Note: the PDK is modified. The flow below ran on IHP SG13G2 with a modified .lib file, in which the cells' delays, pin capacitances and power were randomly rescaled. The results are therefore not those of the original IHP SG13G2. The other PDK files (.lef, .gds, wire RC) are unchanged.

File: src/rtl/aes_pkg.sv
// Shared constants and FSM encoding for the AES round-key buffer.
package aes_pkg;

    localparam int KEY_W     = 128;
    localparam int MAX_RK    = 15;
    localparam int NR_AES128 = 11;
    localparam int NR_AES256 = 15;

    typedef enum logic [1:0] {
        IDLE  = 2'd0,
        LOAD  = 2'd1,
        READY = 2'd2
    } state_e;

endpackage

File: src/rtl/rk_regfile.sv
// Round-key flop array: one synchronous write port, one asynchronous read port.
module rk_regfile #(
    parameter int KEY_W = 128,
    parameter int DEPTH = 15
) (
    input  logic             clk,
    input  logic             we,
    input  logic [3:0]       waddr,
    input  logic [KEY_W-1:0] wdata,
    input  logic [3:0]       raddr,
    output logic [KEY_W-1:0] rdata
);

    logic [KEY_W-1:0] mem_q [DEPTH];

    always_ff @(posedge clk) begin
        if (we) mem_q[waddr] <= wdata;
    end

    assign rdata = mem_q[raddr];

endmodule

File: src/rtl/key_round_store.sv
// Captures an expanded AES key schedule and replays it forward or reverse.
// The "type" select is named key_type since "type" is a SystemVerilog keyword.
module key_round_store
    import aes_pkg::*;
#(
    parameter int KEY_W  = aes_pkg::KEY_W,
    parameter int MAX_RK = aes_pkg::MAX_RK
) (
    input  logic             clk,
    input  logic             reset,
    input  logic             load_start,
    input  logic             key_type,
    input  logic [KEY_W-1:0] rk_in,
    input  logic             rk_valid,
    output logic             ready,
    input  logic             rd_restart,
    input  logic             rd_dir,
    input  logic             rd_req,
    output logic [KEY_W-1:0] rk_out,
    output logic             rk_out_valid,
    output logic [3:0]       rk_idx,
    output logic             rd_last,
    output logic             rd_err
);

    state_e           state_q, state_d;
    logic [3:0]       nr_q, nr_d;
    logic [3:0]       wr_ptr_q, wr_ptr_d;
    logic [3:0]       rd_ptr_q, rd_ptr_d;
    logic             dir_q, dir_d;
    logic             done_q, done_d;
    logic             ready_q, ready_d;
    logic [KEY_W-1:0] rk_out_q, rk_out_d;
    logic             valid_q, valid_d;
    logic [3:0]       idx_q, idx_d;
    logic             last_q, last_d;
    logic             err_q, err_d;

    logic             wr_en;
    logic [3:0]       ptr_c;
    logic             dir_c;
    logic             done_c;
    logic             last_c;
    logic [3:0]       nr_m1;
    logic [3:0]       nr_sel;
    logic [KEY_W-1:0] rdata;

    rk_regfile #(
        .KEY_W(KEY_W),
        .DEPTH(MAX_RK)
    ) u_regfile (
        .clk  (clk),
        .we   (wr_en),
        .waddr(wr_ptr_q),
        .wdata(rk_in),
        .raddr(ptr_c),
        .rdata(rdata)
    );

    assign nr_m1  = nr_q - 4'd1;
    assign nr_sel = key_type ? 4'(NR_AES256) : 4'(NR_AES128);

    always_comb begin
        state_d  = state_q;
        nr_d     = nr_q;
        wr_ptr_d = wr_ptr_q;
        rd_ptr_d = rd_ptr_q;
        dir_d    = dir_q;
        done_d   = done_q;
        ready_d  = ready_q;
        rk_out_d = rk_out_q;
        idx_d    = idx_q;
        valid_d  = 1'b0;
        last_d   = 1'b0;
        err_d    = 1'b0;
        wr_en    = 1'b0;
        ptr_c    = rd_ptr_q;
        dir_c    = dir_q;
        done_c   = done_q;
        last_c   = 1'b0;

        unique case (state_q)
            IDLE: begin
                if (load_start) begin
                    state_d  = LOAD;
                    nr_d     = nr_sel;
                    wr_ptr_d = 4'd0;
                end else if (rd_req) begin
                    err_d = 1'b1;
                end
            end
            LOAD: begin
                if (load_start) begin
                    nr_d     = nr_sel;
                    wr_ptr_d = 4'd0;
                end else begin
                    err_d = rd_req;
                    if (rk_valid) begin
                        wr_en    = 1'b1;
                        wr_ptr_d = wr_ptr_q + 4'd1;
                        if (wr_ptr_q == nr_m1) begin
                            state_d  = READY;
                            ready_d  = 1'b1;
                            rd_ptr_d = 4'd0;
                            dir_d    = 1'b0;
                            done_d   = 1'b0;
                        end
                    end
                end
            end
            READY: begin
                if (load_start) begin
                    state_d  = LOAD;
                    ready_d  = 1'b0;
                    nr_d     = nr_sel;
                    wr_ptr_d = 4'd0;
                end else begin
                    // Restart repositions first so a same-cycle read uses the new start.
                    if (rd_restart) begin
                        dir_c  = rd_dir;
                        ptr_c  = rd_dir ? nr_m1 : 4'd0;
                        done_c = 1'b0;
                    end
                    rd_ptr_d = ptr_c;
                    dir_d    = dir_c;
                    done_d   = done_c;
                    if (rd_req) begin
                        if (done_c) begin
                            err_d = 1'b1;
                        end else begin
                            last_c   = dir_c ? (ptr_c == 4'd0) : (ptr_c == nr_m1);
                            rk_out_d = rdata;
                            idx_d    = ptr_c;
                            valid_d  = 1'b1;
                            last_d   = last_c;
                            if (last_c) done_d = 1'b1;
                            else rd_ptr_d = dir_c ? ptr_c - 4'd1 : ptr_c + 4'd1;
                        end
                    end
                end
            end
            default: state_d = IDLE;
        endcase
    end

    always_ff @(posedge clk or posedge reset) begin
        if (reset) begin
            state_q  <= IDLE;
            nr_q     <= 4'(NR_AES128);
            wr_ptr_q <= 4'd0;
            rd_ptr_q <= 4'd0;
            dir_q    <= 1'b0;
            done_q   <= 1'b0;
            ready_q  <= 1'b0;
            rk_out_q <= '0;
            valid_q  <= 1'b0;
            idx_q    <= 4'd0;
            last_q   <= 1'b0;
            err_q    <= 1'b0;
        end else begin
            state_q  <= state_d;
            nr_q     <= nr_d;
            wr_ptr_q <= wr_ptr_d;
            rd_ptr_q <= rd_ptr_d;
            dir_q    <= dir_d;
            done_q   <= done_d;
            ready_q  <= ready_d;
            rk_out_q <= rk_out_d;
            valid_q  <= valid_d;
            idx_q    <= idx_d;
            last_q   <= last_d;
            err_q    <= err_d;
        end
    end

    assign ready        = ready_q;
    assign rk_out       = rk_out_q;
    assign rk_out_valid = valid_q;
    assign rk_idx       = idx_q;
    assign rd_last      = last_q;
    assign rd_err       = err_q;

endmodule
File: config.mk
export PLATFORM = ihp-sg13g2
export DESIGN_NAME = key_round_store
export DESIGN_NICKNAME = d
export VERILOG_FILES = /design/src/rtl/aes_pkg.sv /design/src/rtl/rk_regfile.sv /design/src/rtl/key_round_store.sv
export SDC_FILE = /design/constraint.sdc
export NUM_CORES = 2
export LEC_CHECK = 0
export ABC_AREA = 1
export BUFFER_PORTS_ARGS = -buffer_cell sg13g2_buf_2
export CAP_MARGIN = 30
export CORE_MARGIN = 30
export CORE_UTILIZATION = 45
export CTS_CLUSTER_DIAMETER = 40
export CTS_CLUSTER_SIZE = 8
export DETAILED_ROUTE_END_ITERATION = 10
export LIB_FILES = /design/modified/sg13g2_stdcell_typ_1p20V_25C.lib
export PLACE_DENSITY = 0.68
export SYNTH_ARGS = -nofsm -noshare
export SYNTH_HDL_FRONTEND = slang
export SYNTH_SLANG_ARGS = --single-unit
export TNS_END_PERCENT = 100
File: constraint.sdc
create_clock -name clk -period 3.4 [get_ports clk]
set_clock_uncertainty 0.1 [all_clocks]
set_input_delay 0.34 -clock clk [delete_from_list [all_inputs] [get_ports clk]]
set_output_delay 0.34 -clock clk [all_outputs]
set_load 0.02 [all_outputs]
File: ihp-sg13g2_excerpts/config.mk
# Excerpt of ihp-sg13g2/config.mk
# A value set with ?= is a default, which the design's own settings replace.
export DONT_USE_CELLS += \
sg13g2_lgcp_1 \
sg13g2_sighold \
sg13g2_slgcp_1 \
sg13g2_dfrbp_2
export IO_PLACER_V ?= Metal2
export IO_PLACER_H ?= Metal3
export MIN_ROUTING_LAYER    ?= Metal2
export MAX_ROUTING_LAYER    ?= Metal5
File: ihp-sg13g2_excerpts/tech.lef
# Excerpt of ihp-sg13g2/lef/sg13g2_tech.lef
LAYER Metal1
  TYPE ROUTING ;
  DIRECTION HORIZONTAL ;
  PITCH 0.42 ;
  WIDTH 0.16 ;
END Metal1
LAYER Metal2
  TYPE ROUTING ;
  DIRECTION VERTICAL ;
  PITCH 0.48 ;
  WIDTH 0.20 ;
END Metal2
LAYER Metal3
  TYPE ROUTING ;
  DIRECTION HORIZONTAL ;
  PITCH 0.42 ;
  WIDTH 0.20 ;
END Metal3
LAYER Metal4
  TYPE ROUTING ;
  DIRECTION VERTICAL ;
  PITCH 0.48 ;
  WIDTH 0.20 ;
END Metal4
LAYER Metal5
  TYPE ROUTING ;
  DIRECTION HORIZONTAL ;
  PITCH 0.42 ;
  WIDTH 0.20 ;
END Metal5
# Excerpt of ihp-sg13g2/lef/sg13g2_stdcell.lef
SITE CoreSite
  CLASS CORE ;
  SIZE 0.48 BY 3.78 ;
END CoreSite
File: ihp-sg13g2_excerpts/setRC.tcl
# Excerpt of ihp-sg13g2/setRC.tcl
# Resistance in kohm and capacitance in pF, per um of wire. Final timing uses extracted values instead.
set_layer_rc -layer Metal2 -resistance 2.53519E-03 -capacitance 1.69121E-04
set_layer_rc -layer Metal3 -resistance 1.54329E-03 -capacitance 1.82832E-04
set_layer_rc -layer Metal4 -resistance 6.31424E-04 -capacitance 1.66454E-04
set_layer_rc -layer Metal5 -resistance 6.84051E-04 -capacitance 8.57431E-05
set_wire_rc -signal -resistance 2.07259E-03 -capacitance 1.73072E-04
set_wire_rc -clock -resistance 2.48603E-03 -capacitance 1.44812E-04
File: ihp-sg13g2_excerpts/modified/cells.lib
/* modified .lib: these are not the original PDK's values */
/* An excerpt, not the whole library; the values are the modified ones that the flow read. It holds,
   for a selection of cell families, the type with the most instances after synthesis. Some cells of
   the worst setup path after synthesis are included. Some of that path's arcs have their delay
   table, with only the index points near the path's slews and loads. Further tables are examples,
   with their first few index points only. Everything else is left out. */
/* /design/modified/sg13g2_stdcell_typ_1p20V_25C.lib (modified) */
library (sg13g2_stdcell_typ_1p20V_25C) {
  delay_model : table_lookup;
  capacitive_load_unit (1,pf);
  leakage_power_unit : "1pW";
  time_unit : "1ns";
  voltage_unit : "1V";
  nom_voltage : 1.2;
  power_lut_template (POWER_7x7ds1) {
    variable_1 : input_transition_time;
    variable_2 : total_output_net_capacitance;
  }
  lu_table_template (TIMING_DELAY_7x7ds1) {
    variable_1 : input_net_transition;
    variable_2 : total_output_net_capacitance;
  }
  power_lut_template (passive_POWER_7x1ds1) {
    variable_1 : input_transition_time;
  }
  cell (sg13g2_a21oi_1) {
    area : 9.072;
    cell_leakage_power : 93.8711;
    pin (Y) {
      direction : "output";
      function : "!((A1*A2)+B1)";
      timing () {
        related_pin : "A1";
        timing_sense : negative_unate;
        timing_type : combinational;
        cell_rise (TIMING_DELAY_7x7ds1) {
          index_1 ("0.0186, 0.0966, 0.174");
          index_2 ("0.001, 0.0234, 0.039");
          values ( \
            "0.050663, 0.192999, 0.290235", \
            "0.0784596, 0.228055, 0.325749", \
            "0.0936755, 0.257528, 0.356465" \
          );
        }
      }
      internal_power () {
        related_pin : "B1";
        rise_power (POWER_7x7ds1) {
          index_1 ("0.0186, 0.0966, 0.174");
          index_2 ("0.001, 0.0234, 0.039");
          values ( \
            "0.00167563, 0.00200996, 0.00197912", \
            "0.00163122, 0.00182401, 0.00185989", \
            "0.00174628, 0.00176681, 0.00181127" \
          );
        }
      }
    }
    pin (A1) {
      direction : "input";
      capacitance : 0.0029235;
      rise_capacitance : 0.00289634;
      fall_capacitance : 0.00295066;
    }
    pin (A2) {
      direction : "input";
      capacitance : 0.00295801;
      rise_capacitance : 0.00300295;
      fall_capacitance : 0.00291307;
    }
    pin (B1) {
      direction : "input";
      capacitance : 0.00279194;
      rise_capacitance : 0.00286034;
      fall_capacitance : 0.00272356;
    }
  }
  cell (sg13g2_and3_1) {
    area : 12.7008;
    cell_leakage_power : 114.396;
    pin (X) {
      direction : "output";
      function : "(A*B*C)";
      timing () {
        related_pin : "A";
        timing_sense : positive_unate;
        timing_type : combinational;
        cell_rise (TIMING_DELAY_7x7ds1) {
          index_1 ("0.0186, 0.0966");
          index_2 ("0.001, 0.0234");
          values ( \
            "0.0719203, 0.132406", \
            "0.09736, 0.158254" \
          );
        }
      }
    }
    pin (A) {
      direction : "input";
      capacitance : 0.0019525;
      rise_capacitance : 0.00194702;
      fall_capacitance : 0.00195798;
    }
    pin (B) {
      direction : "input";
      capacitance : 0.0019361;
      rise_capacitance : 0.00196853;
      fall_capacitance : 0.00190366;
    }
    pin (C) {
      direction : "input";
      capacitance : 0.00194231;
      rise_capacitance : 0.00198399;
      fall_capacitance : 0.00190063;
    }
  }
  cell (sg13g2_buf_8) {
    area : 23.5872;
    cell_leakage_power : 928.205;
    pin (X) {
      direction : "output";
      function : "A";
      timing () {
        related_pin : "A";
        timing_sense : positive_unate;
        timing_type : combinational;
        cell_rise (TIMING_DELAY_7x7ds1) {
          index_1 ("0.0186, 0.0966");
          index_2 ("0.001, 0.1872");
          values ( \
            "0.0625748, 0.144156", \
            "0.10492, 0.187818" \
          );
        }
      }
    }
    pin (A) {
      direction : "input";
      capacitance : 0.00633868;
      rise_capacitance : 0.00644455;
      fall_capacitance : 0.00623281;
    }
  }
  cell (sg13g2_dfrbpq_1) {
    area : 48.9888;
    cell_leakage_power : 597.304;
    pin (Q) {
      direction : "output";
      function : "IQ";
      timing () {
        related_pin : "CLK";
        timing_sense : non_unate;
        timing_type : rising_edge;
        cell_rise (TIMING_DELAY_7x7ds1) {
          index_1 ("0.0186, 0.0966, 0.174");
          index_2 ("0.001, 0.0234, 0.039");
          values ( \
            "0.212584, 0.301316, 0.360226", \
            "0.263681, 0.353195, 0.412262", \
            "0.298591, 0.38794, 0.446993" \
          );
        }
      }
    }
    pin (CLK) {
      direction : "input";
      capacitance : 0.00246502;
      rise_capacitance : 0.00264272;
      fall_capacitance : 0.00225769;
      internal_power () {
        rise_power (passive_POWER_7x1ds1) {
          index_1 ("0.0186, 0.0966");
          values ( \
            "0.00994212, 0.00959445" \
          );
        }
      }
    }
    pin (D) {
      direction : "input";
      capacitance : 0.00126346;
      rise_capacitance : 0.00125448;
      fall_capacitance : 0.00127245;
    }
    pin (RESET_B) {
      direction : "input";
      capacitance : 0.00452713;
      rise_capacitance : 0.00453597;
      fall_capacitance : 0.00451976;
    }
    ff (IQ,IQN) {
      clear : "RESET_B'";
      clocked_on : "CLK";
      next_state : "D";
    }
  }
  cell (sg13g2_inv_1) {
    area : 5.4432;
    cell_leakage_power : 74.3438;
    pin (Y) {
      direction : "output";
      function : "!(A)";
      timing () {
        related_pin : "A";
        timing_sense : negative_unate;
        timing_type : combinational;
        cell_rise (TIMING_DELAY_7x7ds1) {
          index_1 ("0.0186, 0.0966, 0.174");
          index_2 ("0.001, 0.0234");
          values ( \
            "0.0183026, 0.0755582", \
            "0.0354517, 0.113367", \
            "0.0440188, 0.143317" \
          );
        }
      }
    }
    pin (A) {
      direction : "input";
      capacitance : 0.00283878;
      rise_capacitance : 0.00289001;
      fall_capacitance : 0.00278755;
    }
  }
  cell (sg13g2_nand2_1) {
    area : 7.2576;
    cell_leakage_power : 78.8082;
    pin (Y) {
      direction : "output";
      function : "!(A*B)";
      timing () {
        related_pin : "A";
        timing_sense : negative_unate;
        timing_type : combinational;
        cell_rise (TIMING_DELAY_7x7ds1) {
          index_1 ("0.0186, 0.0966, 0.174");
          index_2 ("0.001, 0.0234, 0.039");
          values ( \
            "0.0313508, 0.119867, 0.179532", \
            "0.0603137, 0.178728, 0.240522", \
            "0.0747674, 0.225365, 0.294539" \
          );
        }
      }
    }
    pin (A) {
      direction : "input";
      capacitance : 0.00204901;
      rise_capacitance : 0.00207862;
      fall_capacitance : 0.0020194;
    }
    pin (B) {
      direction : "input";
      capacitance : 0.00211447;
      rise_capacitance : 0.00219818;
      fall_capacitance : 0.00203074;
    }
  }
  cell (sg13g2_nor2_1) {
    area : 7.2576;
    cell_leakage_power : 104.484;
    pin (Y) {
      direction : "output";
      function : "!(A+B)";
      internal_power () {
        related_pin : "B";
        rise_power (POWER_7x7ds1) {
          index_1 ("0.0186, 0.0966");
          index_2 ("0.001, 0.0234, 0.039");
          values ( \
            "0.00182498, 0.00216632, 0.00216837", \
            "0.00175682, 0.00195938, 0.0019884" \
          );
        }
      }
    }
    pin (A) {
      direction : "input";
      capacitance : 0.00206766;
      rise_capacitance : 0.00204828;
      fall_capacitance : 0.00208704;
    }
    pin (B) {
      direction : "input";
      capacitance : 0.00198496;
      rise_capacitance : 0.00203508;
      fall_capacitance : 0.00193483;
    }
  }
  cell (sg13g2_nor2_2) {
    area : 10.8864;
    pin (Y) {
      direction : "output";
      function : "!(A+B)";
      timing () {
        related_pin : "A";
        timing_sense : negative_unate;
        timing_type : combinational;
        cell_rise (TIMING_DELAY_7x7ds1) {
          index_1 ("0.0186, 0.0966, 0.174");
          index_2 ("0.001, 0.0234");
          values ( \
            "0.0393946, 0.106203", \
            "0.0627281, 0.136898", \
            "0.0745904, 0.16073" \
          );
        }
      }
      timing () {
        related_pin : "B";
        timing_sense : negative_unate;
        timing_type : combinational;
        cell_rise (TIMING_DELAY_7x7ds1) {
          index_1 ("0.0186, 0.0966");
          index_2 ("0.001, 0.0234");
          values ( \
            "0.0310609, 0.0993172", \
            "0.0515849, 0.133242" \
          );
        }
        cell_fall (TIMING_DELAY_7x7ds1) {
          index_1 ("0.0186, 0.0966, 0.174");
          index_2 ("0.001, 0.0234");
          values ( \
            "0.0197571, 0.0476104", \
            "0.0386333, 0.0870498", \
            "0.0485818, 0.112864" \
          );
        }
      }
    }
    pin (A) {
      direction : "input";
      capacitance : 0.00394626;
      rise_capacitance : 0.00391517;
      fall_capacitance : 0.00397735;
    }
    pin (B) {
      direction : "input";
      capacitance : 0.00381094;
      rise_capacitance : 0.00391076;
      fall_capacitance : 0.00371111;
    }
  }
  cell (sg13g2_nor2b_2) {
    area : 12.7008;
    pin (Y) {
      direction : "output";
      function : "!(A+!B_N)";
      timing () {
        related_pin : "B_N";
        timing_sense : positive_unate;
        timing_type : combinational;
        cell_rise (TIMING_DELAY_7x7ds1) {
          index_1 ("0.0186, 0.0966, 0.174");
          index_2 ("0.001, 0.0468");
          values ( \
            "0.0785573, 0.213982", \
            "0.116584, 0.252127", \
            "0.14183, 0.278166" \
          );
        }
      }
    }
    pin (A) {
      direction : "input";
      capacitance : 0.00385672;
      rise_capacitance : 0.00396303;
      fall_capacitance : 0.00375042;
    }
    pin (B_N) {
      direction : "input";
      capacitance : 0.00182272;
      rise_capacitance : 0.00185301;
      fall_capacitance : 0.00179243;
    }
  }
  cell (sg13g2_o21ai_1) {
    area : 9.072;
    cell_leakage_power : 88.648;
    pin (Y) {
      direction : "output";
      function : "!((A1+A2)*B1)";
      timing () {
        related_pin : "A1";
        timing_sense : negative_unate;
        timing_type : combinational;
        cell_rise (TIMING_DELAY_7x7ds1) {
          index_1 ("0.0186, 0.0966, 0.174");
          index_2 ("0.001, 0.0234");
          values ( \
            "0.0695152, 0.232572", \
            "0.0991622, 0.266273", \
            "0.118439, 0.295116" \
          );
        }
      }
    }
    pin (A1) {
      direction : "input";
      capacitance : 0.00279839;
      rise_capacitance : 0.00287527;
      fall_capacitance : 0.0027215;
    }
    pin (A2) {
      direction : "input";
      capacitance : 0.0027727;
      rise_capacitance : 0.00292786;
      fall_capacitance : 0.00261754;
    }
    pin (B1) {
      direction : "input";
      capacitance : 0.00266399;
      rise_capacitance : 0.00273868;
      fall_capacitance : 0.0025893;
    }
  }
  cell (sg13g2_tiehi) {
    area : 7.2576;
    cell_leakage_power : 41.2269;
    pin (L_HI) {
      direction : "output";
      function : "1";
    }
  }
  cell (sg13g2_xnor2_1) {
    area : 14.5152;
    cell_leakage_power : 264.883;
    pin (Y) {
      direction : "output";
      function : "!(A^B)";
      timing () {
        related_pin : "A";
        timing_sense : non_unate;
        timing_type : combinational;
        cell_rise (TIMING_DELAY_7x7ds1) {
          index_1 ("0.0186, 0.0966, 0.174");
          index_2 ("0.001, 0.0234, 0.039");
          values ( \
            "0.0647314, 0.221834, 0.328853", \
            "0.097506, 0.260114, 0.367566", \
            "0.117866, 0.293177, 0.401557" \
          );
        }
      }
    }
    pin (A) {
      direction : "input";
      capacitance : 0.00528448;
      rise_capacitance : 0.00531568;
      fall_capacitance : 0.00525328;
    }
    pin (B) {
      direction : "input";
      capacitance : 0.00478301;
      rise_capacitance : 0.00480303;
      fall_capacitance : 0.00476299;
    }
  }
}
The following results are with the modified .lib, not the original.
-- After elaboration in Yosys (flattened, before gate mapping)
Memories as Yosys holds them, arrays and structs flattened. A register that Yosys moved wholly into a read port is not among the register bits.
Cells that the tools add are included.
- memory bits (read-only): 0
- flip-flop bits (word level): 24
- logic and storage cells: 108
- memory bits (writable): 1920
- output and inout bits: 136
- memories: 1
- input bits: 136
- latch bits: 0
- memories (memory ; words ; bits a word ; read ports ; clocked after Yosys merged registers in ; write ports ; line ; text):
    u_regfile.mem_q ; 15 ; 128 ; 1 ; 1 ; 1 ; rk_regfile.sv:14 ; logic [KEY_W-1:0] mem_q [DEPTH];
- shift operators: 0
- multiplexer cells: 67
- equal/unequal tests: 11
- add/sub/neg operators: 4
- div/mod/pow operators: 0
- order comparisons: 0
- reduce and logical (&&, ||, !) cells: 12
- bitwise logic cells: 2
- $mul: 0
- operator list (kind ; number):
    $mux 4 ; 17
    $mux 1 ; 38
    $pmux 4 s2 ; 2
    $ne 2x2->1 const B ; 5
    $reduce_and 5->1 ; 2
    $add 4x1->4 const B ; 2
    $eq 4x4->1 ; 2
    $mux 2 ; 4
    $reduce_and 4->1 ; 2
    $sub 4x1->4 const B ; 2
    $pmux 1 s2 ; 3
    $logic_not 4->1 ; 1
    $pmux 2 s2 ; 1
    $reduce_bool 2->1 ; 2
    $mux 3 ; 1
    $ne 3x3->1 const B ; 1
    $pmux 1 s3 ; 1
    $reduce_and 3->1 ; 1
    $reduce_or 3->1 ; 1
    $eq 2x1->1 const B ; 1
    $eq 2x2->1 const B ; 1
    $logic_not 2->1 ; 1
    $ne 2x1->1 const B ; 1
    $not 1->1 ; 2
    other kinds (2) ; 2

-- Logic depth before layout (Yosys ltp)
- depth after elaboration: 12
- gate-level depth with buffers: 22
- gate-level depth less buffers: 17

-- By module
Synthesis repeated with hierarchy kept, for this count alone.
- cell total of the unflattened synthesis: 11751
- area, all modules: 211825.6 µm²
- modules (own cells, without submodules) (module ; seq. area each (µm²) ; instances ; cells an instance ; area each (µm²)):
    rk_regfile ; 94058.5 ; 1 ; 11305 ; 200513.0
    key_round_store ; 7299.3 ; 1 ; 446 ; 11312.7

-- Least setup slack after synthesis
No wires, ideal clock.
- path type: input to register
- start: input load_start
- end: register rk_out_q[55], in the netlist rk_out[55] (read register of u_regfile.mem_q)
- arrival time: 1.546 ns
- path buffers: 8
- required time: 3.139 ns
- library setup time: 0.161 ns
- stages on the path: 17
- path slack: 1.593 ns
- path through: buf_8 nor3_2 buf_8 nor2b_2 buf_8 nor2_2 buf_8 buf_16 buf_16 buf_16 buf_16 nor2_2 nor3_2 nor3_2 nor3_2 nor2_2 nor2_2
- longest elaborated chain between the ends: 2
- elaborated cells on any way between the ends: 4
- classes of those cells: mux (2); bitwise (1); reduce/logical (1)
- RTL lines (item ; line ; text):
    start, declared ; key_round_store.sv:11 ; input logic load_start,
    $mux 4 / $not 1->1 (equally long branches) ; n/a ;
    $mux 4 / $reduce_and 4->1 (equally long branches) ; n/a ;
    end, declared ; key_round_store.sv:33 ; logic [KEY_W-1:0] rk_out_q, rk_out_d;
Several ways; a longest one is shown, not always the timed one.
A chain may end at the register's enable or synchronous reset.

-- Final worst setup path
- start: input load_start
- end: register rk_out_q[53], in the netlist rk_out[53] (read register of u_regfile.mem_q)
The elaborated chain is that of the path after synthesis.

-- The excerpt's cells in the synthesized netlist
- instances and area (library cell ; number ; area of all instances (µm²)):
    nor2_1 ; 2689 ; 19515.7
    dfrbpq_1 ; 2069 ; 101357.8
    a21oi_1 ; 1939 ; 17590.6
    inv_1 ; 702 ; 3821.1
    buf_8 ; 549 ; 12949.4
    nor2_2 ; 544 ; 5922.2
    nor2b_2 ; 194 ; 2464.0
    nand2_1 ; 80 ; 580.6
    o21ai_1 ; 3 ; 27.2
    and3_1 ; 2 ; 25.4
    xnor2_1 ; 1 ; 14.5
    tiehi ; 1 ; 7.3
    other types (17) ; 3340 ; 43001.0
    all cells ; 12113 ; 207276.8

-- Worst setup path after synthesis, arc by arc
No wires, ideal clock.
- path type: input to register
- arrival at the input port: 0.3400 ns
- arcs (library cell ; pins ; edge in and out ; input slew (ns) ; output load (pF) ; cell delay (ns) ; arrival at the output (ns)):
    buf_8 ; A -> X ; fall -> fall ; 0.0000 ; 0.0175 ; 0.0672 ; 0.4072
    nor3_2 ; B -> Y ; fall -> rise ; 0.0241 ; 0.0064 ; 0.0908 ; 0.4980
    buf_8 ; A -> X ; rise -> rise ; 0.0783 ; 0.0336 ; 0.1094 ; 0.6074
    nor2b_2 ; B_N -> Y ; rise -> rise ; 0.0366 ; 0.0064 ; 0.1034 ; 0.7108
    buf_8 ; A -> X ; rise -> rise ; 0.0471 ; 0.0182 ; 0.0856 ; 0.7965
    nor2_2 ; B -> Y ; rise -> fall ; 0.0269 ; 0.0062 ; 0.0288 ; 0.8252
    buf_8 ; A -> X ; fall -> fall ; 0.0219 ; 0.0248 ; 0.0818 ; 0.9070
    buf_16 ; A -> X ; fall -> fall ; 0.0280 ; 0.0702 ; 0.0895 ; 0.9965
    buf_16 ; A -> X ; fall -> fall ; 0.0328 ; 0.0621 ; 0.0904 ; 1.0870
    buf_16 ; A -> X ; fall -> fall ; 0.0313 ; 0.0744 ; 0.0921 ; 1.1791
    buf_16 ; A -> X ; fall -> fall ; 0.0338 ; 0.0371 ; 0.0860 ; 1.2650
    nor2_2 ; B -> Y ; fall -> rise ; 0.0262 ; 0.0039 ; 0.0421 ; 1.3072
    nor3_2 ; B -> Y ; rise -> fall ; 0.0361 ; 0.0039 ; 0.0357 ; 1.3429
    nor3_2 ; B -> Y ; fall -> rise ; 0.0302 ; 0.0039 ; 0.0814 ; 1.4242
    nor3_2 ; B -> Y ; rise -> fall ; 0.0629 ; 0.0040 ; 0.0455 ; 1.4698
    nor2_2 ; A -> Y ; fall -> rise ; 0.0304 ; 0.0039 ; 0.0518 ; 1.5215
    nor2_2 ; B -> Y ; rise -> fall ; 0.0351 ; 0.0013 ; 0.0242 ; 1.5457
- arrival time: 1.5457 ns
- required time: 3.1390 ns
- path slack: 1.5934 ns

The following results are with the modified .lib, not the original.
==> out/metrics.csv <==
metric,value,unit
outcome,finished with violations,
violations,max-fanout violations,
min_period,3034,ps
ant_nets,0,
start_kind,input port,
drt-pass1-iter-count,5,
grt_max_degree,17,
critPathLaunch,load_start,
grt_pass1_vias,89850,
relSlewSlack,80.62,%
drv_fanout,1,
synth_mux_area_share,0,%
fp.dieW,738.7,um
routedWlPerCell,28.69,um
reg2reg_to,rk_out[53]$_DFFE_PP0P_,
timing.final.ws_setup,366.3,ps
ir_drop,11.43,mV
antenna_found_initial,7,
synthCells,12110,
clock_latency,500,ps
utilization,52.91,%
ys_warn_count,1,
initial_utilization,45.17,%
routed_wl,453.6,mm
syn_area,207300,sq um
r2r_slack,500,ps
endpoint,rk_out[53]$_DFFE_PP0P_,
core,458900,sq um
clock_path_buffers,4,
drive_above_1_share,18.25,%
max_freq,329.6,MHz
post-place-ws,349.7,ps
cts_sinks,2069,
cp.required,3650,ps
grt.total_usage,10.42,%
hold_viol_final,0,
hold_path.class,in -> reg,
ys_ff_latch,2069,
maxCapViolCount,0,
synth-xor-area-share,0.007003,%
r2r-start,state_q[1]$_DFFE_PP0P_,
power.leakage,12400,nW
slew_violations,0,
path_max_fanout,8,
fin_setup_tns,0,ps
critPathArrivalTime,3280,ps
r2r_cells,15,
grt_overflow_total,0,
die_area,545700,sq um
drc,0,
die_h,738.7,um
synthSimpleGateAreaFrac,28.88,%
final_nets,15600,
hpwl,348.5,mm
clkSlewWorstSetupHoldPaths,20,ps
timing.final.crit_share,89.23,%
setup_viol,0,
areaGrowthSynthToFinish,17.14,%
cts_buffers,507,
via_count,88050,
synth_compound_area_share,8.557,%
postCtsResizedCells,0,
viasPerCell,5.571,
synth_comb_area_leader,simple AND/OR/NAND/NOR gates,
placementRows,179,
ys_types,29,
clockRootBuffer,buf_16,
syn_avg_cell_area,17.11,sq um
synth-seq-area-share,48.90,%
p_per_area,385.8,nW/um^2
fillCellCount,25220,
critPathKind,in -> reg,
htree_levels,6,
ioPinCount,272,
port_buffers,271,
cp-end-kind,flip-flop,
worst_pin_slew,485.9,ps
globalplace.congestion,0.4800,
rsz0062_at_grt,no,
grt_first_pass_wirelength,671.0,mm
tap_cells,0,
drtIter0Drc,4186,
cts_tree,done,
==> cell usage after synthesis <==
library cell	instances	area, sq um
a21oi_1	1939	17590
a21oi_2	3	43.55
a22oi_1	7	75.94
and2_1	2	18.14
and3_1	2	25.40
buf_1	151	1096
buf_16	152	6895
buf_2	61	553.4
buf_4	195	2830
buf_8	549	12950
dfrbpq_1	2069	101400
inv_1	702	3821
inv_2	12	87.09
inv_4	2	21.77
inv_8	2	36.29
nand2_1	80	580.6
nand2_2	1	10.89
nand2b_1	2	18.14
nand3_1	4	36.29
nor2_1	2689	19520
nor2_2	544	5922
nor2b_1	944	8564
nor2b_2	194	2464
nor3_1	924	8383
nor3_2	877	14320
nor4_1	1	10.89
o21ai_1	3	27.22
tiehi	1	7.258
xnor2_1	1	14.52
==> final cells by class <==
class | count | area [sq um] | area share (%)
Sequential cell | 2069 | 101400 | 41.74
Multi-Input combinational cell | 8217 | 77620 | 31.97
Tie cell | 1920 | 13930 | 5.739
Clock buffer | 713 | 28340 | 11.67
Antenna cell | 4 | 21.77 | 0.008967
Inverter | 718 | 3966 | 1.634
Timing Repair Buffer | 2026 | 16330 | 6.726
Clock inverter | 139 | 1227 | 0.5052
==> per-layer routing <==
| metal | vias up | GRT usage [%] | wire, um |
|---|---|---|---|
| Metal1 | 45970 | - | - |
| Metal2 | 40440 | 23.73 | 224100 |
| Metal3 | 1624 | 18.24 | 216400 |
| Metal4 | 25 | 0.1445 | 12820 |
| Metal5 | - | 0 | 212 |
==> state kept, by name (all words and copies together), names as in the netlist <==
register,flops
dir_q,1
done_q,1
nr_q,1
rd_err,1
rd_last,1
rd_ptr_q,4
ready,1
rk_idx,4
rk_out,128
rk_out_valid,1
state_q,2
u_regfile.mem_q,1920
wr_ptr_q,4
==> worst max-delay path, cell delays in order <==
cell and delay, ps:
dlygate4sd3_1 480, buf_2 150, nor3_2 160, buf_1 200, nor2_2 80, nor2_2 390
buf_2 300, buf_1 240, buf_1 260, buf_1 250, nor2_2 60, nor3_2 90
nor3_2 50, nor3_2 100, nor2_2 70, nor2_2 40
==> how the worst min path moves through the flow <==
| stage | startpoint | cells after the start | slack, ps | to |
|---|---|---|---|---|
| floorplan | u_regfile.mem_q[0][0]$_DFFE_PP_ | 2 | 250 | u_regfile.mem_q[0][0]$_DFFE_PP_ |
| global placement | u_regfile.mem_q[2][25]$_DFFE_PP_ | 2 | 260 | u_regfile.mem_q[2][25]$_DFFE_PP_ |
| detailed placement | u_regfile.mem_q[2][0]$_DFFE_PP_ | 2 | 260 | u_regfile.mem_q[2][0]$_DFFE_PP_ |
| CTS | rk_in[33] | 3 | 0.2 | u_regfile.mem_q[11][33]$_DFFE_PP_ |
| global route | rk_in[80] | 3 | 20 | u_regfile.mem_q[3][80]$_DFFE_PP_ |
| finish | rk_in[112] | 3 | 110 | u_regfile.mem_q[10][112]$_DFFE_PP_ |
==> kinds of logic after synthesis <==
group,Yosys count
AND/OR/NAND/NOR,6264
AO/OA/AOI/OAI,1952
other,1
XOR/XNOR,1
flip-flops,2069
buffers and inverters,1826
==> where the power goes <==
part           internal, W  switching (W)
combinational      0.00516        0.00672
clock               0.0350        0.00880
sequential          0.0364        0.00159
==> per-stage QoR <==
step / std cells / power [W] / hold WS [ps] / area (sq um)
after global routing: 15800 / 0.09667 / 18.08 / 242800
after detailed placement: 14850 / 0.04976 / 260.0 / 211600
after global placement: 14850 / 0.04939 / 256.9 / 211600
final: 15810 / 0.09368 / 108.4 / 242800
after floorplan: 14030 / 0.04849 / 246.0 / 221200
after CTS: 15800 / 0.09364 / 0.2301 / 242800
==> layout by cell type (no fill, tap or decap), types with 62 or more instances in the layout <==
master	count
inv_4	62
inv_1	702
buf_1	1529
nor2b_1	944
nor3_1	924
dlygate4sd3_1	100
inv_2	91
dfrbpq_1	2069
a21oi_1	1939
buf_4	83
buf_16	564
nor2b_2	194
nor3_2	877
nand2_1	80
nor2_1	2689
nor2_2	544
buf_8	66
tiehi	1920
buf_2	397
==> what timing repair did <==
action                                 CTS  global route
setup buffers                            0             0
endpoints found under the hold margin  455             0
hold buffers                           100             0
setup endpoints to repair                0             0
Note: power is estimated with default switching activity, not from simulation.
